## src/rtl/cpu_test_pkg.sv

```systemverilog
// Shared types and constants for the CPU test sequencer and its RAMs.
package cpu_test_pkg;

  typedef enum logic [2:0] {
    ST_IDLE,
    ST_RST,
    ST_LOAD,
    ST_DRAIN,
    ST_READ,
    ST_DONE
  } state_e;

  // Program stream control bytes.
  localparam logic [7:0] END_MARKER   = 8'hFF;
  localparam logic [7:0] START_MARKER = 8'hFE;

  // Default build of the sequencer.
  localparam int DEF_DATA_W       = 8;
  localparam int DEF_PROG_DEPTH   = 256;
  localparam int DEF_LANES        = 4;
  localparam int DEF_ADDR_W       = 5;
  localparam int DEF_VREG_FIRST   = 8;
  localparam int DEF_VREG_COUNT   = 16;
  localparam int DEF_RST_CYCLES   = 1;
  localparam int DEF_DRAIN_CYCLES = 32;
  localparam int DEF_READ_LAT     = 1;

endpackage

```

## src/rtl/tseq_ram.sv

```systemverilog
// Simple one-write/one-read synchronous RAM; read data is registered, so a
// write becomes visible to a read issued on the following cycle.
module tseq_ram
  import cpu_test_pkg::*;
#(
  parameter int W     = DEF_DATA_W,
  parameter int DEPTH = DEF_PROG_DEPTH,
  parameter int AW    = $clog2(DEPTH)
) (
  input  logic          clk_i,
  input  logic          we_i,
  input  logic [AW-1:0] waddr_i,
  input  logic [W-1:0]  wdata_i,
  input  logic [AW-1:0] raddr_i,
  output logic [W-1:0]  rdata_o
);

  logic [W-1:0] mem_q [DEPTH];
  logic [W-1:0] rdata_q;

  // Storage write and registered read (contents are intentionally not reset).
  always_ff @(posedge clk_i) begin
    if (we_i) mem_q[waddr_i] <= wdata_i;
    rdata_q <= mem_q[raddr_i];
  end

  assign rdata_o = rdata_q;

endmodule

```

## src/rtl/cpu_test_sequencer.sv

```systemverilog
// Drives the CPU byte-serial instruction port from a program RAM, then reads
// back the vector register file lane by lane and checks it against a golden RAM.
// LANES is expected to be a power of two (lane/register split is a bit slice).
module cpu_test_sequencer #(
  parameter int DATA_W       = cpu_test_pkg::DEF_DATA_W,
  parameter int PROG_DEPTH   = cpu_test_pkg::DEF_PROG_DEPTH,
  parameter int LANES        = cpu_test_pkg::DEF_LANES,
  parameter int ADDR_W       = cpu_test_pkg::DEF_ADDR_W,
  parameter int VREG_FIRST   = cpu_test_pkg::DEF_VREG_FIRST,
  parameter int VREG_COUNT   = cpu_test_pkg::DEF_VREG_COUNT,
  parameter int RST_CYCLES   = cpu_test_pkg::DEF_RST_CYCLES,
  parameter int DRAIN_CYCLES = cpu_test_pkg::DEF_DRAIN_CYCLES,
  parameter int READ_LAT     = cpu_test_pkg::DEF_READ_LAT,
  parameter logic [DATA_W-1:0] END_MARKER = DATA_W'(cpu_test_pkg::END_MARKER)
) (
  input  logic                                     clk_i,
  input  logic                                     reset_n,
  input  logic                                     start_i,
  input  logic                                     abort_on_err_i,
  input  logic                                     prog_we_i,
  input  logic [$clog2(PROG_DEPTH)-1:0]            prog_addr_i,
  input  logic [DATA_W-1:0]                        prog_data_i,
  input  logic                                     gold_we_i,
  input  logic [$clog2(VREG_COUNT*LANES)-1:0]      gold_addr_i,
  input  logic [DATA_W-1:0]                        gold_data_i,
  output logic [DATA_W-1:0]                        instr_o,
  output logic                                     dut_reset_o,
  output logic                                     data_or_reg_o,
  output logic [ADDR_W-1:0]                        address_o,
  output logic [$clog2(LANES)-1:0]                 vout_addr_o,
  input  logic [DATA_W-1:0]                        value_i,
  output logic                                     busy_o,
  output logic                                     done_o,
  output logic                                     pass_o,
  output logic [$clog2(VREG_COUNT*LANES+1)-1:0]    err_cnt_o,
  output logic [$clog2(VREG_COUNT*LANES)-1:0]      first_err_idx_o,
  output logic [DATA_W-1:0]                        first_err_val_o
);
  import cpu_test_pkg::*;

  localparam int NPAT   = VREG_COUNT * LANES;
  localparam int PA_W   = $clog2(PROG_DEPTH);
  localparam int IDX_W  = $clog2(NPAT);
  localparam int CNT_W  = $clog2(NPAT + 1);
  localparam int LANE_W = $clog2(LANES);
  localparam logic [15:0]       RST_LAST   = 16'(RST_CYCLES - 1);
  localparam logic [15:0]       DRAIN_LAST = 16'(DRAIN_CYCLES - 1);
  localparam logic [PA_W-1:0]   PROG_LAST  = PA_W'(PROG_DEPTH - 1);
  localparam logic [IDX_W:0]    NPAT_V     = (IDX_W + 1)'(NPAT);
  localparam logic [IDX_W-1:0]  IDX_LAST   = IDX_W'(NPAT - 1);
  localparam logic [CNT_W-1:0]  CNT_MAX    = CNT_W'(NPAT);
  localparam logic [ADDR_W-1:0] ADDR_FIRST = ADDR_W'(VREG_FIRST);
  localparam logic [LANE_W-1:0] LANE_TOP   = LANE_W'(LANES - 1);

  state_e             state_q, state_d;
  logic [15:0]        tmr_q, tmr_d;
  logic [PA_W-1:0]    prog_idx_q, prog_idx_d;
  logic [IDX_W:0]     issue_q, issue_d;
  logic [DATA_W-1:0]  instr_q, instr_d;
  logic               dut_rst_q, dut_rst_d;
  logic [ADDR_W-1:0]  addr_q, addr_d;
  logic [LANE_W-1:0]  lane_q, lane_d;
  logic               busy_q, busy_d, done_q, done_d, pass_q, pass_d;
  logic [CNT_W-1:0]   err_cnt_q, err_cnt_d;
  logic [IDX_W-1:0]   ferr_idx_q, ferr_idx_d;
  logic [DATA_W-1:0]  ferr_val_q, ferr_val_d;

  // Compare pipeline: stage 0 is written at issue, the golden byte joins at
  // stage 1 (one RAM read cycle later), and stage READ_LAT meets value_i.
  logic               pv_q    [0:READ_LAT];
  logic               pv_d    [0:READ_LAT];
  logic [IDX_W-1:0]   pidx_q  [0:READ_LAT];
  logic [IDX_W-1:0]   pidx_d  [0:READ_LAT];
  logic [DATA_W-1:0]  pgold_q [1:READ_LAT];
  logic [DATA_W-1:0]  pgold_d [1:READ_LAT];

  logic [PA_W-1:0]    prog_raddr;
  logic [DATA_W-1:0]  prog_rdata, gold_rdata;
  logic               cmp_valid, mismatch, abort_now;
  logic [IDX_W-1:0]   cmp_idx;

  tseq_ram #(.W(DATA_W), .DEPTH(PROG_DEPTH), .AW(PA_W)) u_prog_ram (
    .clk_i(clk_i), .we_i(prog_we_i & ~busy_q), .waddr_i(prog_addr_i),
    .wdata_i(prog_data_i), .raddr_i(prog_raddr), .rdata_o(prog_rdata)
  );

  tseq_ram #(.W(DATA_W), .DEPTH(NPAT), .AW(IDX_W)) u_gold_ram (
    .clk_i(clk_i), .we_i(gold_we_i & ~busy_q), .waddr_i(gold_addr_i),
    .wdata_i(gold_data_i), .raddr_i(issue_q[IDX_W-1:0]), .rdata_o(gold_rdata)
  );

  assign cmp_valid = pv_q[READ_LAT];
  assign cmp_idx   = pidx_q[READ_LAT];
  assign mismatch  = (state_q == ST_READ) && cmp_valid && (value_i != pgold_q[READ_LAT]);
  assign abort_now = mismatch && abort_on_err_i;

  // Next-state and next-output logic for the whole run sequence.
  always_comb begin
    state_d    = state_q;
    tmr_d      = tmr_q;
    prog_idx_d = prog_idx_q;
    issue_d    = issue_q;
    instr_d    = '0;
    dut_rst_d  = dut_rst_q;
    addr_d     = addr_q;
    lane_d     = lane_q;
    busy_d     = busy_q;
    done_d     = done_q;
    pass_d     = pass_q;
    err_cnt_d  = err_cnt_q;
    ferr_idx_d = ferr_idx_q;
    ferr_val_d = ferr_val_q;
    prog_raddr = '0;
    pv_d[0]    = 1'b0;
    pidx_d[0]  = pidx_q[0];
    for (int s = 1; s <= READ_LAT; s++) begin
      pv_d[s]   = pv_q[s-1];
      pidx_d[s] = pidx_q[s-1];
    end
    pgold_d[1] = gold_rdata;
    for (int s = 2; s <= READ_LAT; s++) pgold_d[s] = pgold_q[s-1];

    case (state_q)
      ST_IDLE, ST_DONE: begin
        if (start_i) begin
          state_d    = ST_RST;
          tmr_d      = '0;
          dut_rst_d  = 1'b1;
          busy_d     = 1'b1;
          done_d     = 1'b0;
          pass_d     = 1'b0;
          err_cnt_d  = '0;
          ferr_idx_d = '0;
          ferr_val_d = '0;
          addr_d     = ADDR_FIRST;
          lane_d     = LANE_TOP;
        end
      end
      ST_RST: begin
        // On the last reset cycle byte 0 is already in the RAM output
        // register, so it is sent on the way out and byte 1 is fetched.
        if (tmr_q == RST_LAST) begin
          prog_raddr = PA_W'(1);
          dut_rst_d  = 1'b0;
          instr_d    = prog_rdata;
          tmr_d      = '0;
          prog_idx_d = PA_W'(1);
          state_d    = (prog_rdata == END_MARKER) ? ST_DRAIN : ST_LOAD;
        end else begin
          tmr_d = tmr_q + 1'b1;
        end
      end
      ST_LOAD: begin
        prog_raddr = prog_idx_q + 1'b1;
        instr_d    = prog_rdata;
        if (prog_rdata == END_MARKER || prog_idx_q == PROG_LAST) begin
          state_d = ST_DRAIN;
          tmr_d   = '0;
        end else begin
          prog_idx_d = prog_idx_q + 1'b1;
        end
      end
      ST_DRAIN: begin
        if (tmr_q == DRAIN_LAST) begin
          state_d = ST_READ;
          issue_d = '0;
        end else begin
          tmr_d = tmr_q + 1'b1;
        end
      end
      ST_READ: begin
        if (issue_q < NPAT_V && !abort_now) begin
          addr_d    = ADDR_FIRST + ADDR_W'(issue_q[IDX_W-1:LANE_W]);
          lane_d    = LANE_TOP - issue_q[LANE_W-1:0];
          pv_d[0]   = 1'b1;
          pidx_d[0] = issue_q[IDX_W-1:0];
          issue_d   = issue_q + 1'b1;
        end
        if (mismatch) begin
          if (err_cnt_q != CNT_MAX) err_cnt_d = err_cnt_q + 1'b1;
          if (err_cnt_q == '0) begin
            ferr_idx_d = cmp_idx;
            ferr_val_d = value_i;
          end
        end
        if (abort_now || (cmp_valid && cmp_idx == IDX_LAST)) begin
          state_d = ST_DONE;
          busy_d  = 1'b0;
          done_d  = 1'b1;
          pass_d  = (err_cnt_d == '0);
          for (int s = 0; s <= READ_LAT; s++) pv_d[s] = 1'b0;
        end
      end
      default: state_d = ST_IDLE;
    endcase
  end

  // State and output registers with synchronous active-low reset.
  always_ff @(posedge clk_i) begin
    if (!reset_n) begin
      state_q    <= ST_IDLE;
      tmr_q      <= '0;
      prog_idx_q <= '0;
      issue_q    <= '0;
      instr_q    <= '0;
      dut_rst_q  <= 1'b0;
      addr_q     <= ADDR_FIRST;
      lane_q     <= LANE_TOP;
      busy_q     <= 1'b0;
      done_q     <= 1'b0;
      pass_q     <= 1'b0;
      err_cnt_q  <= '0;
      ferr_idx_q <= '0;
      ferr_val_q <= '0;
      pv_q       <= '{default: 1'b0};
      pidx_q     <= '{default: '0};
      pgold_q    <= '{default: '0};
    end else begin
      state_q    <= state_d;
      tmr_q      <= tmr_d;
      prog_idx_q <= prog_idx_d;
      issue_q    <= issue_d;
      instr_q    <= instr_d;
      dut_rst_q  <= dut_rst_d;
      addr_q     <= addr_d;
      lane_q     <= lane_d;
      busy_q     <= busy_d;
      done_q     <= done_d;
      pass_q     <= pass_d;
      err_cnt_q  <= err_cnt_d;
      ferr_idx_q <= ferr_idx_d;
      ferr_val_q <= ferr_val_d;
      pv_q       <= pv_d;
      pidx_q     <= pidx_d;
      pgold_q    <= pgold_d;
    end
  end

  assign instr_o         = instr_q;
  assign dut_reset_o     = dut_rst_q;
  assign data_or_reg_o   = 1'b1;
  assign address_o       = addr_q;
  assign vout_addr_o     = lane_q;
  assign busy_o          = busy_q;
  assign done_o          = done_q;
  assign pass_o          = pass_q;
  assign err_cnt_o       = err_cnt_q;
  assign first_err_idx_o = ferr_idx_q;
  assign first_err_val_o = ferr_val_q;

endmodule

```

## config.mk

```make
export PLATFORM = asap7
export DESIGN_NAME = cpu_test_sequencer
export DESIGN_NICKNAME = d
export VERILOG_FILES = /design/src/rtl/cpu_test_pkg.sv /design/src/rtl/tseq_ram.sv /design/src/rtl/cpu_test_sequencer.sv
export SDC_FILE = /design/constraint.sdc
export NUM_CORES = 2
export LEC_CHECK = 0
export ABC_AREA = 1
export BUFFER_PORTS_ARGS = -buffer_cell BUFx2_ASAP7_75t_R
export CAP_MARGIN = 20
export CELL_PAD_IN_SITES_DETAIL_PLACEMENT = 1
export CELL_PAD_IN_SITES_GLOBAL_PLACEMENT = 2
export CORE_ASPECT_RATIO = 0.8
export CORE_MARGIN = 2.5
export CORE_UTILIZATION = 38
export CORNER = TC
export CTS_CLUSTER_DIAMETER = 15
export DETAILED_ROUTE_END_ITERATION = 10
export HOLD_SLACK_MARGIN = 10.0
export MAX_ROUTING_LAYER = M5
export PLACE_DENSITY = 0.77
export SKIP_CTS_REPAIR_TIMING = 1
export SLEW_MARGIN = 20
export SYNTH_ARGS = -nofsm -noshare
export SYNTH_HDL_FRONTEND = slang
export SYNTH_SLANG_ARGS = --single-unit
```

## constraint.sdc

```tcl
# times in ps, capacitances in fF
create_clock -name clk_i -period 790 [get_ports clk_i]
set_input_delay 79 -clock clk_i [delete_from_list [all_inputs] [get_ports clk_i]]
set_output_delay 79 -clock clk_i [all_outputs]
set_load 2 [all_outputs]
```

== Word level (Yosys, flattened, before mapping) ==
Memory sizes are Yosys's and may differ from the RTL's. A register that Yosys moved wholly into a read port is not among the register bits.
Cells that the tools add are included.

* Register bits after elaboration: 96
* Bits in latches: 0
* Memory bits (writable): 2,560
* Memory bits (read-only): 0
* Bits of input ports: 44
* Output and inout bits: 41
* Logic and storage cells: 141
* Memories kept: 2

{| class="wikitable"
|+ Memory list
! name !! words !! width !! rd ports !! clocked after Yosys merged registers in !! write ports !! line !! source
|-
| u_prog_ram.mem_q || 256 || 8 || 1 || 1 || 1 || tseq_ram.sv:18 || <nowiki>logic [W-1:0] mem_q [DEPTH];</nowiki>
|-
| u_gold_ram.mem_q || 64 || 8 || 1 || 1 || 1 || tseq_ram.sv:18 ||
|}

* Add/sub/neg operators: 6
* Multiply operators: 0
* Div/mod/pow operators: 0
* Order comparisons: 1
* Equal/unequal tests: 21
* Shift operators: 0
* Muxes and demuxes: 58
* Bitwise operators: 5
* Reduce and logical (&&, ||, !) cells: 29

{| class="wikitable"
|+ Operator list
! cell !! count
|-
| 2-to-1 mux 16 bit || 4
|-
| case mux 16 bit (4 select lines) || 1
|-
| case mux 8 bit (2 select lines) || 4
|-
| 2-to-1 mux 8 bit || 6
|-
| 2-to-1 mux 7 bit || 6
|-
| case mux 7 bit (2 select lines) || 2
|-
| 2-to-1 mux 6 bit || 3
|-
| adder 16 x 1 -> 16 bit (second input constant) || 1
|-
| equality test 16 x 5 -> 1 bit (second input constant) || 1
|-
| equality test 8 bit (second input constant) || 2
|-
| zero test 16 bit || 1
|-
| 2-to-1 mux 1 bit || 15
|-
| 2-to-1 mux 3 bit || 5
|-
| case mux 3 bit (5 select lines) || 1
|-
| AND reduction 3 bit || 5
|-
| adder 7 x 1 -> 7 bit (second input constant) || 2
|-
| zero test 7 bit || 2
|-
| inequality test 2 bit (second input constant) || 7
|-
| case mux 6 bit (2 select lines) || 1
|-
| 2-to-1 mux 5 bit || 2
|-
| case mux 5 bit (2 select lines) || 1
|-
| adder 8 x 1 -> 8 bit (second input constant) || 1
|-
| inequality test 8 bit || 1
|-
| case mux 1 bit (2 select lines) || 4
|-
| other kinds (24) || 42
|}

== Logic depth before layout (Yosys ltp) ==
* Depth in word-level cells: 8
* Gate-level depth with buffers: 18
* Gate-level depth less buffers: 15

== Hierarchy ==
A second synthesis with hierarchy kept.

* Cell total of the unflattened synthesis: 15,552
* Area, all modules: 1,975.634 µm²

{| class="wikitable"
|+ By module, submodules not included
! module !! times used !! cells each !! area an instance (µm²)
|-
| tseq_ram (u_prog_ram) || 1 || 12,039 || 1,512.019
|-
| tseq_ram (u_gold_ram) || 1 || 2,906 || 387.799
|-
| cpu_test_sequencer || 1 || 607 || 75.816
|}

== Least setup slack after synthesis ==
OpenSTA, ideal clock, no wires.

* Path type: flip-flop to flip-flop
* Start point: reg state_q[1]
* End point: reg u_prog_ram.rdata_q[0], in the netlist u_prog_ram.rdata_o[0], read port of u_prog_ram.mem_q
* Data arrival time: 389.5 ps
* Setup slack: 380.2 ps
* Stages on the path, launching flop included: 19
* Clock period less this slack: 409.8 ps
* Cell sequence: DFFHQNx1 -> INVx1 -> AND3x1 -> AND2x4 -> BUFx12f -> AOI21x1 -> BUFx6f -> BUFx12f -> BUFx12f -> BUFx6f -> AOI21x1 -> OAI21x1 -> AOI21x1 -> OAI21x1 -> AOI21x1 -> AOI21x1 -> AOI21x1 -> NAND2x1 -> NAND2x2

* Word-level cells in the longest chain between the ends: 2
* Elaborated cells between the ends (all ways): 3
* Those cells by class: eq/ne: 2; mux: 1

{| class="wikitable"
|+ RTL lines
! what !! line !! source
|-
| from (decl) || cpu_test_sequencer.sv:55 || <nowiki>state_e state_q, state_d;</nowiki>
|-
| from (signal assigned) || cpu_test_sequencer.sv:219 || <nowiki>state_q <= state_d;</nowiki>
|-
| equality test 3 x 2 -> 1 bit / equality test 3 x 1 -> 1 bit (equally long branches) || cpu_test_sequencer.sv:123 || <nowiki>case (state_q)</nowiki>
|-
| case mux 8 bit (2 select lines) (*) || cpu_test_sequencer.sv:123 ||
|-
| to (decl) || tseq_ram.sv:19 || <nowiki>logic [W-1:0] rdata_q;</nowiki>
|}

Mark *: on every way between the ends. The rest lies on a longest branch, timed or not.
A chain may end at the register's enable or synchronous reset.

== Final worst setup path ==
Ends and elaborated chain as after synthesis.

==> reports/qor.yml <==
status:
  status: "complete, no violations"
pwr:
  power_frac_seq_pct: 38.0
  powerDensity_nw_per_um2: 6350
  p_switching_mw: 4.22
  p_sw_share_pct: 33.9
  p_int_mw: 8.24
  clockPowerShare_pct: 30.0
  leakage_nw: 1970
  ir_drop_mv: 3.88
  combPwrFrac_pct: 32.0
cells_and_area:
  syn_to_final_growth_pct: 2.92
  layout_commonest_cell: "NAND2x1"
  final_cell_mix: "NAND2x1 (2,976), DFFHQNx1 (2,670), OA21x2 (2,001)"
  fin_nets: 14541
  antenna_cells: 0
  layout-drive-gt1-share_pct: 20.0
  final_cell_count_no_fill: 15426
  final_area_um2: 1960
route:
  first_pass_iters: 4
  drcViolationCount: 0
  wl_per_cell_um: 3.39
  drt_iter0_markers: 2092
  dr_wl_m4_mm: 4.31
  wl_m3_mm: 22.5
  route.antenna.remaining_nets: 0
  m2_length_mm: 24.8
  vias: 130156
  wl_mm: 52.3
  avgViaCountPerCell: 8.44
floorplan:
  core_um2: 4980
  io_pins: 85
  num_rows: 233
  floorplan.initialDensity_pct: 38.3
  fp.dieW_um: 84.2
  chipHeight_um: 68.3
  dieArea_um2: 5750
timing:
  rsz0062_at_grt: "no"
  slew_headroom_pct: 21.2
  skew_ps: 14.5
  slew_viol_final: 0
  post-route-period-util_pct: 91.0
  fin_ws_ps: 70.9
  worst_slew_pin_slew_ps: 252
  clock.fmax_mhz: 1390
  fin_crit_ps: 719
  finalHoldViolCount: 0
  fin_tns_setup_ps: 0
  hold_slack_ps: 17.3
  finalSetupViolCount: 0
critical_path:
  reg2reg_from: "state_q[1]"
  critPathCaptureType: "flop"
  critPathKind: "flop to flop"
  rr_worst_depth: 16
  arrival_ps: 830
  required_ps: 900
  rrSetupSlack_ps: 71
  reg2reg_to: "u_prog_ram.rdata_o[0]"
  startpoint_type: "flop"
  cp_max_fo: 40
clock_tree:
  cts_tree: "built"
  cts_sinks: 2672
  cts_made_buffers: 149
  clock_latency_ps: 133
  root_buffer: "BUFx16f"
  path_clk_slew_ps: 18
  cts_buffer_depth: 4
  cts_max_level: 4
yosys:
  avgSynthCellArea_um2: 0.126
  postSynthCellCount: 15157
  synthDistinctLibCells: 41
  synthesis.area_um2: 1910
  syn_nets: 15201
  ys_ff_latch: 2672
  synth-main-ff-cell: "DFFHQNx1"
  ys_seq_area_share_pct: 40.9
  ys_warn_count: 1
  async_reset_ff_share_pct: 0
hold_path:
  holdPathEnd: "u_prog_ram.mem_q[16][4]"
  whs_path_depth: 3
  hold_start: "prog_data_i[4]"
  worstHoldPathType: "input pin to flop"
global_route:
  grt_pass1_wl_mm: 73.7
  grt_max_degree: 129
  grt-ovfl-total: 0
  grt_pass1_vias: 110837
  grt_use_total_pct: 13.6
placed_design:
  hpwl_mm: 33.0
  dpl-instance-area_um2: 1870
  gp_congestion: 0.616
  port_buffers: 83
  dpl_worst_slack_ps: 129
  dp.cells: 15120
flow_run:
  maxCapViolCount: 0
## through the flow
| step | utilization, % | power (mW) |
|---|---|---|
| 2_1_floorplan | - | 8.31 |
| 3_3_place_gp | 37.6 | 8.81 |
| 3_5_place_dp | 37.6 | 8.82 |
| 4_1_cts | 39.3 | 12.5 |
| 5_1_grt | 39.4 | 12.8 |
| 6_report | 39.4 | 12.5 |
## logic make-up (layout without fill, tap and decap cells)
| kind of cell | Yosys count | in the layout | share of synthesized area [%] |
|---|---|---|---|
| compound gates | 5652 | 5652 | 30.7 |
| simple gates | 4459 | 4459 | 20.6 |
| flops | 2672 | 2672 | 40.9 |
| buf+inv | 2357 | 1808 | 7.76 |
| xor+xnor | 16 | 16 | 0.135 |
| other cells | 1 | 1 | 0.00230 |
## synthesized netlist by cell type, types with 4 or more instances
| library cell | number | area [um2] |
|---|---|---|
| DFFHQNx1 | 2672 | 779 |
| INVx1 | 1124 | 49.2 |
| AOI21x1 | 1226 | 143 |
| OR3x1 | 59 | 5.16 |
| BUFx3 | 142 | 12.4 |
| NAND2x1 | 2976 | 260 |
| OAI21x1 | 524 | 61.1 |
| BUFx6f | 19 | 2.77 |
| XOR2x2 | 14 | 2.25 |
| AO32x1 | 11 | 1.28 |
| OA211x2 | 95 | 11.1 |
| NAND2x2 | 7 | 1.02 |
| BUFx4 | 17 | 1.74 |
| BUFx2 | 969 | 70.6 |
| OA21x2 | 2001 | 204 |
| BUFx12f | 9 | 2.36 |
| AOI22x1 | 7 | 1.02 |
| BUFx5 | 35 | 4.08 |
| AND3x1 | 90 | 7.87 |
| OR2x2 | 4 | 0.350 |
| AO21x1 | 1702 | 149 |
| NAND3x1 | 7 | 1.12 |
| AND2x2 | 87 | 7.61 |
| BUFx4f | 38 | 4.43 |
| AO221x1 | 33 | 4.81 |
| NOR3x1 | 8 | 1.28 |
| AOI211x1 | 34 | 5.95 |
| OAI22x1 | 14 | 2.04 |
| NOR2x1 | 1211 | 106 |
## worst max-delay path, stage by stage (launching register included)
cell,delay (ps)
DFFHQNx1,72
INVx1,19
AND3x1,46
BUFx3,52
NAND2x2,67
INVx8,43
BUFx24,47
BUFx6f,60
AOI21x1,35
OAI21x1,18
AOI21x1,18
OAI21x1,17
AOI21x1,20
AOI21x1,24
AOI21x1,20
NAND2x1,26
NAND2x2,18
## how the worst max path moves through the flow
| stage | to | from | cells after the start |
|---|---|---|---|
| 2_1_floorplan | u_prog_ram.rdata_o[0] | state_q[1] | 18 |
| 3_3_place_gp | u_prog_ram.rdata_o[7] | state_q[1] | 15 |
| 3_5_place_dp | u_prog_ram.rdata_o[7] | state_q[1] | 15 |
| 4_1_cts | u_prog_ram.rdata_o[4] | state_q[1] | 15 |
| 5_1_grt | u_prog_ram.rdata_o[0] | state_q[1] | 16 |
| 6_report | u_prog_ram.rdata_o[0] | state_q[1] | 16 |
## flip-flops by register name, indices dropped and copies added, names as in the netlist, 5 cells and up
name / count
prog_idx_q: 8
pgold_q: 8
u_prog_ram.mem_q: 2048
u_prog_ram.rdata_o: 8
err_cnt_o: 7
first_err_val_o: 8
issue_q: 7
first_err_idx_o: 6
address_o: 5
u_gold_ram.rdata_o: 8
u_gold_ram.mem_q: 512
cmp_idx: 6
pidx_d: 6
instr_o: 8
tmr_q: 16
## area by class of cell
cell class	instances	area (um2)
repair buffers	418	47.2
fillers	29148	3020
tie cells	1	0.0437
clock inverters	38	4.37
clock buffers	224	77.9
inverters	1128	50.1
well taps	818	23.9
multi-input cells	10127	979
flip-flops and latches	2672	779
## layer usage
| metal | up-vias | track usage (%) | part of all wire, % |
|---|---|---|---|
| M1 | 47979 | - | - |
| M2 | 76148 | 28.9 | 47 |
| M3 | 5618 | 19.0 | 43 |
| M4 | 411 | 2.21 | 8.3 |
| M5 | 0 | 1.03 | 1.4 |
| M6 | 0 | - | 0 |
| M7 | - | - | 0 |
## power by group through the flow
stage / sequential [mW] / combinational, mW / clock [mW]
floorplan: 4.84 / 3.47 / 0
global placement: 4.87 / 3.94 / 0
detailed placement: 4.87 / 3.95 / 0
CTS: 4.74 / 3.96 / 3.76
global route: 4.74 / 4.16 / 3.87
finish: 4.73 / 3.99 / 3.74
No activity file was read; power rests on OpenSTA's default activity.
